`config.mk`:
```
export PLATFORM = ihp-sg13g2
export DESIGN_NAME = reg_file_wb_flat
export DESIGN_NICKNAME = d
export VERILOG_FILES = /design/src/rtl/reg_file_wb_if.sv /design/src/rtl/reg_file_wb.sv /design/src/flat_wrapper.sv
export SDC_FILE = /design/constraint.sdc
export NUM_CORES = 2
export LEC_CHECK = 0
export BUFFER_PORTS_ARGS = -buffer_cell sg13g2_buf_2
export CAP_MARGIN = 20
export CORE_MARGIN = 35
export CORE_UTILIZATION = 60
export CTS_CLUSTER_SIZE = 7
export DETAILED_ROUTE_END_ITERATION = 16
export MAX_ROUTING_LAYER = Metal4
export PLACE_DENSITY = 0.89
export SYNTH_ARGS = -nofsm -noshare
export SYNTH_HDL_FRONTEND = slang
export SYNTH_SLANG_ARGS = --single-unit
```
`constraint.sdc`:
```
create_clock -name clk -period 46.5 [get_ports clk]
set_input_delay 6.975 -clock clk [delete_from_list [all_inputs] [get_ports clk]]
set_output_delay 6.975 -clock clk [all_outputs]
set_load 0.02 [all_outputs]
```
`src/rtl/reg_file_wb_if.sv`:
```
// Bus between the writeback/decode stages and the register file.
// Handshake: there is no valid/ready pair; every input is sampled on each
// rising clk edge (w_en qualifies the register write, Instruction_W is always
// examined for retirement) and the read outputs are combinational.
interface reg_file_wb_if;
    logic        w_en;
    logic [4:0]  RD;
    logic [31:0] result;
    logic [31:0] Instruction_W;
    logic [4:0]  rs1;
    logic [4:0]  rs2;
    logic [4:0]  dbg_addr;
    logic [31:0] rdata1;
    logic [31:0] rdata2;
    logic [31:0] dbg_data;
    logic [63:0] instret;
    logic [31:0] last_instr;
    logic        retire_pulse;

    // Pipeline side: drives the writeback and read indices, observes data.
    modport master (
        output w_en, RD, result, Instruction_W, rs1, rs2, dbg_addr,
        input  rdata1, rdata2, dbg_data, instret, last_instr, retire_pulse
    );

    // Register file side.
    modport slave (
        input  w_en, RD, result, Instruction_W, rs1, rs2, dbg_addr,
        output rdata1, rdata2, dbg_data, instret, last_instr, retire_pulse
    );
endinterface

```
`src/rtl/reg_file_wb.sv`:
```
// 32 x 32-bit register file with same-cycle write-through bypass on both read
// ports, an unbypassed debug port, and a retirement counter that ignores
// pipeline bubbles (NOP_INSTR and all-zero instructions).
module reg_file_wb #(
    parameter logic [31:0] NOP_INSTR = 32'h0000_0013
) (
    input  logic          clk,
    input  logic          rst,
    reg_file_wb_if.slave  bus
);

    logic [31:0] regs_q [32];
    logic [63:0] instret_q,      instret_d;
    logic [31:0] last_instr_q,   last_instr_d;
    logic        retire_pulse_q, retire_pulse_d;
    logic        wr_en;
    logic        retire;

    // A write to x0 is dropped entirely, so it never reaches storage or bypass.
    always_comb begin
        wr_en  = 1'b0;
        retire = 1'b0;
        if (bus.w_en && (bus.RD != 5'd0)) begin
            wr_en = 1'b1;
        end
        if ((bus.Instruction_W != NOP_INSTR) && (bus.Instruction_W != 32'h0)) begin
            retire = 1'b1;
        end
    end

    // Retirement bookkeeping next-state; counter wraps naturally at 2^64.
    always_comb begin
        instret_d      = instret_q;
        last_instr_d   = last_instr_q;
        retire_pulse_d = 1'b0;
        if (retire) begin
            instret_d      = instret_q + 64'd1;
            last_instr_d   = bus.Instruction_W;
            retire_pulse_d = 1'b1;
        end
    end

    // Register storage; x0 is only ever cleared, never written.
    always_ff @(posedge clk or posedge rst) begin
        if (rst) begin
            for (int i = 0; i < 32; i++) begin
                regs_q[i] <= 32'h0;
            end
        end else if (wr_en) begin
            regs_q[bus.RD] <= bus.result;
        end
    end

    // Retirement state registers.
    always_ff @(posedge clk or posedge rst) begin
        if (rst) begin
            instret_q      <= 64'h0;
            last_instr_q   <= 32'h0;
            retire_pulse_q <= 1'b0;
        end else begin
            instret_q      <= instret_d;
            last_instr_q   <= last_instr_d;
            retire_pulse_q <= retire_pulse_d;
        end
    end

    // Read port 1: x0 forced to zero, then bypass, then storage.
    always_comb begin
        bus.rdata1 = 32'h0;
        if (bus.rs1 != 5'd0) begin
            if (wr_en && (bus.RD == bus.rs1)) begin
                bus.rdata1 = bus.result;
            end else begin
                bus.rdata1 = regs_q[bus.rs1];
            end
        end
    end

    // Read port 2: same rules as port 1, evaluated independently.
    always_comb begin
        bus.rdata2 = 32'h0;
        if (bus.rs2 != 5'd0) begin
            if (wr_en && (bus.RD == bus.rs2)) begin
                bus.rdata2 = bus.result;
            end else begin
                bus.rdata2 = regs_q[bus.rs2];
            end
        end
    end

    // Debug port shows the stored (pre-edge) value only.
    always_comb begin
        bus.dbg_data = 32'h0;
        if (bus.dbg_addr != 5'd0) begin
            bus.dbg_data = regs_q[bus.dbg_addr];
        end
    end

    // Registered retirement outputs.
    always_comb begin
        bus.instret      = instret_q;
        bus.last_instr   = last_instr_q;
        bus.retire_pulse = retire_pulse_q;
    end

endmodule

```
`src/flat_wrapper.sv`:
```
// flat-port wrapper written by rule: the top's interface ports become plain ports
module reg_file_wb_flat 
#(
    parameter logic [31:0] NOP_INSTR = 32'h0000_0013
)
  (clk, rst, bus_w_en, bus_RD, bus_result, bus_Instruction_W, bus_rs1, bus_rs2, bus_dbg_addr, bus_rdata1, bus_rdata2, bus_dbg_data, bus_instret, bus_last_instr, bus_retire_pulse);
  reg_file_wb_if bus_i ();
  input  logic clk;
  input  logic rst;
  input wire logic [$bits(bus_i.w_en)-1:0] bus_w_en;
  input wire logic [$bits(bus_i.RD)-1:0] bus_RD;
  input wire logic [$bits(bus_i.result)-1:0] bus_result;
  input wire logic [$bits(bus_i.Instruction_W)-1:0] bus_Instruction_W;
  input wire logic [$bits(bus_i.rs1)-1:0] bus_rs1;
  input wire logic [$bits(bus_i.rs2)-1:0] bus_rs2;
  input wire logic [$bits(bus_i.dbg_addr)-1:0] bus_dbg_addr;
  output wire logic [$bits(bus_i.rdata1)-1:0] bus_rdata1;
  output wire logic [$bits(bus_i.rdata2)-1:0] bus_rdata2;
  output wire logic [$bits(bus_i.dbg_data)-1:0] bus_dbg_data;
  output wire logic [$bits(bus_i.instret)-1:0] bus_instret;
  output wire logic [$bits(bus_i.last_instr)-1:0] bus_last_instr;
  output wire logic [$bits(bus_i.retire_pulse)-1:0] bus_retire_pulse;
  assign bus_i.w_en = bus_w_en;
  assign bus_i.RD = bus_RD;
  assign bus_i.result = bus_result;
  assign bus_i.Instruction_W = bus_Instruction_W;
  assign bus_i.rs1 = bus_rs1;
  assign bus_i.rs2 = bus_rs2;
  assign bus_i.dbg_addr = bus_dbg_addr;
  assign bus_rdata1 = bus_i.rdata1;
  assign bus_rdata2 = bus_i.rdata2;
  assign bus_dbg_data = bus_i.dbg_data;
  assign bus_instret = bus_i.instret;
  assign bus_last_instr = bus_i.last_instr;
  assign bus_retire_pulse = bus_i.retire_pulse;
  reg_file_wb #(.NOP_INSTR(NOP_INSTR)) u_core (.clk(clk), .rst(rst), .bus(bus_i));
endmodule
```
==> results.tsv <==
stage	metric	value	unit
outcome	result of the run	finished, violations left	
outcome	violated checks	max-fanout violations	
logic_synthesis	sequential fraction of the synthesis area	0.4459	
sta	setup repair after global routing missed its margin	no	
sta	pins over their fanout limit	1	
die	initial cell density of the core	0.6060	
setup_path	Worst setup SP type	input pin	
worst_hold_path	worst-case hold path end point	u_core.bus.instret[63]	
clock_network	count of clock tree sinks	1089	
power_and_ir_drop	cell internal pwr	2403	µW
clock_network	Clock Tree Buf Depth	4	
sta	hold violation total from the final report	0	
setup_path	length in cells of the worst reg-to-reg path	7	
grt	pin count of the biggest net entering global routing	17	
power_and_ir_drop	net switching power	639.4	µW
logic_synthesis	number of warnings reported in the yosys synthesis log	1	
route	wire per inst	59.87	µm
route	remaining design rule violation count	0	
die	Chip Height	516.6	µm
setup_path	nature of the critical path endpoint	output port	
power_and_ir_drop	power density over the cells	22.99	nW/µm²
sta	worst path setup slack after routing	29.10	ns
power_and_ir_drop	Net Sw Frac	0.2098	
sta	count of final max-slew check failures	0	
setup_path	reg-to-reg endpoint	u_core.bus.instret[57]	
worst_hold_path	Hold Path Cell Cnt	1	
place	Setup Slack @ Placement	29.25	ns
route	via/cell ratio	9.332	
route	drt pass-1 iters	5	
worst_hold_path	startpoint of the lowest-slack hold path	u_core.bus.instret[63]	
final_layout	final standard cell area without fillers	132500	µm²
sta	total negative slack for setup checks	0	ns
sta	total of endpoints with negative setup slack in the final report	0	
place	half-perimeter wire length after placement	239600	µm
die	number of well taps	0	
sta	Final min period	17.40	ns
logic_synthesis	predominant post-synthesis flop cell	sg13g2_dfrbpq_1	
flow_run	max cap viols	0	
sta	slew of the pin with the lowest slew margin	1.568	ns
grt	Overflow after GRT	0	
setup_path	data arrival time of the critical path	10.43	ns
power_and_ir_drop	Reg power frac	0.529	
logic_synthesis	total nets after synthesis	4964	
sta	Hold Slack	0.2777	ns
clock_network	total setup buffers inserted after CTS	0	
grt	number of global-route vias before repair	49915	
place	placement-stage cell area	123000	µm²
clock_network	Resized Gates After CTS	0	
route	Routed Metal3 length	152400	µm
die	floorplan die width	516.6	µm
clock_network	CTS tree	done	
power_and_ir_drop	logic gate share of total power	0.150	
die	core area	197400	µm²
logic_synthesis	area of the mapped netlist	119600	µm²
setup_path	Critical Setup Path Class	input pin to output port	
route	detailed router's first-iteration violation count	5756	
setup_path	startpoint of the lowest-slack register-to-register path	u_core.bus.instret[30]	
die	I/O pin cnt	280	
logic_synthesis	flip-flop and latch count after synthesis	1089	
final_layout	Final Util	0.6712	
route	number of vias in the routed layout	52215	
final_layout	P&R area growth vs syn	10.76	%
grt	GRT Overall Usage	0.2139	
clock_network	clock slew seen by the registers of the worst setup and hold paths	0.02	ns
final_layout	antenna cell count	0	
route	Post-DRT Antenna Nets	0	
clock_network	H-tree depth	5	
clock_network	latest clock arrival within the worst-skew pair	0.43	ns
final_layout	commonest cells after routing, fill and taps aside	sg13g2_mux2_1, sg13g2_dfrbpq_1, sg13g2_buf_1, sg13g2_mux4_1, sg13g2_buf_2	
die	Cell Rows	117	
power_and_ir_drop	Leak	5.253	µW
sta	post-route fraction of the period consumed by the critical path	0.3742	
clock_network	number of buffers inserted by hold repair at cts	0	
power_and_ir_drop	clock share of power	0.321	
route	Metal4 routed WL	37180	µm
final_layout	most common library cell in the layout ignoring fill and taps	sg13g2_mux2_1	
die	area of the die	266800	µm²
worst_hold_path	worst min path class	register to register	
sta	relative max-transition margin	0.3748	
setup_path	CP Max Fanout	8	
final_layout	total number of nets in the final design	5679	
route	final wirelength	335000	µm
setup_path	r2r setup slk	44.46	ns
place	placer congestion estimate	0.7384	
grt	global-route wire length before repair	468600	µm
sta	Max Fclk	0.05747	GHz
place	total of buffers placed on input and output ports	279	
logic_synthesis	number of distinct library cells after synthesis	32	
sta	post-route clock skew	0.006828	ns
setup_path	required time of the worst setup path	39.52	ns
grt	number of antenna violations at the first check in global routing	0	
route	routed length on Metal2	145400	µm
clock_network	number of buffers added by the clock tree synthesis step	205	
logic_synthesis	count of mapped cells out of synthesis	4877	
final_layout	ratio of cells with drive above 1 in the final layout	0.08883	
clock_network	cell at the root of the clock tree	sg13g2_buf_16	
power_and_ir_drop	peak supply drop	0.0004195	V
logic_synthesis	post-synthesis average cell area	24.53	µm²
## worst max path at each step
| stage | start | to | slack (ns) |
|---|---|---|---|
| finish | bus_rs2[2] | bus_rdata2[28] | 29.10 |
| global route | bus_rs2[2] | bus_rdata2[28] | 28.97 |
| CTS | bus_rs2[2] | bus_rdata2[28] | 29.17 |
| detailed placement | bus_rs2[2] | bus_rdata2[28] | 29.25 |
| global placement | bus_rs2[2] | bus_rdata2[28] | 29.31 |
| floorplan | rst | u_core.bus.instret[0] | 21.09 |
## flip-flops by register name (all words and copies together) (netlist names)
signal                   count
u_core.regs_q              992
u_core.bus.instret          64
u_core.bus.last_instr       32
u_core.bus.retire_pulse      1
## worst max-delay path, cell delays in order
cell and delay, ns:
sg13g2_buf_2 0.16, sg13g2_buf_1 0.26, sg13g2_buf_1 0.19, sg13g2_buf_1 0.26
sg13g2_buf_1 0.32, sg13g2_buf_1 0.35, sg13g2_buf_1 0.33, sg13g2_buf_1 0.31
sg13g2_buf_1 0.29, sg13g2_mux4_1 0.29, sg13g2_mux2_1 0.13, sg13g2_a22oi_1 0.13
sg13g2_nand3_1 0.15, sg13g2_mux2_1 0.16, sg13g2_buf_2 0.10
## power by group through the flow
stage	clock (µW)	combinational, µW	sequential, µW
CTS	962	448	1600
global route	999	477	1620
floorplan	0	342	1650
detailed placement	0	437	1610
global placement	0	426	1600
finish	978	457	1610
## synthesized netlist by cell type (6+ instances only)
library cell	instances	area share
sg13g2_xor2_1	17	0.0021
sg13g2_nand2_1	165	0.010
sg13g2_a22oi_1	120	0.011
sg13g2_o21ai_1	130	0.0099
sg13g2_nand2b_1	89	0.0067
sg13g2_a21oi_1	68	0.0052
sg13g2_nor2_1	109	0.0066
sg13g2_or2_1	16	0.0012
sg13g2_buf_1	322	0.020
sg13g2_nand3_1	65	0.0049
sg13g2_mux2_1	1242	0.19
sg13g2_a221oi_1	83	0.010
sg13g2_nand4_1	34	0.0031
sg13g2_buf_4	30	0.0036
sg13g2_and3_1	6	0.00064
sg13g2_and4_1	10	0.0012
sg13g2_nor4_1	28	0.0025
sg13g2_and2_1	12	0.00091
sg13g2_or4_1	9	0.0011
sg13g2_buf_2	261	0.020
sg13g2_a21o_1	48	0.0051
sg13g2_nor3_1	32	0.0024
sg13g2_buf_8	8	0.0016
sg13g2_nor2b_1	56	0.0042
sg13g2_mux4_1	691	0.22
sg13g2_inv_1	58	0.0026
sg13g2_nand3b_1	11	0.0012
sg13g2_xnor2_1	57	0.0069
sg13g2_dfrbpq_1	1089	0.45
## routing by layer
layer   vias to the layer above  GRT usage  share of wire
Metal5                        -          -              0
Metal4                        0    0.02462           0.11
Metal3                     4517     0.2506           0.45
Metal2                    25947     0.3577           0.43
Metal1                    21751          -              -
## kinds of logic after synthesis
family                 share of synthesized area
AO/OA/AOI/OAI                            0.04106
multiplexers                              0.4084
buffers and inverters                    0.04718
XOR/XNOR                                0.008978
flip-flops                                0.4459
AND/OR/NAND/NOR                          0.04844
## through the flow
stage,power (µW),std cells
after floorplan,1997,4877
after global placement,2022,5385
after detailed placement,2043,5385
after CTS,3012,5595
after global routing,3096,5595
final,3047,5595
## area by class of cell
type                       instances  area [µm²]
inverter                          58       315.7
fill                            7635       64910
timing repair buffer            1129        8700
clock buffer                     210        9504
multi-input combinational       3109       60650
sequential                      1089       53350
Note: power is estimated with default switching activity, not from simulation.
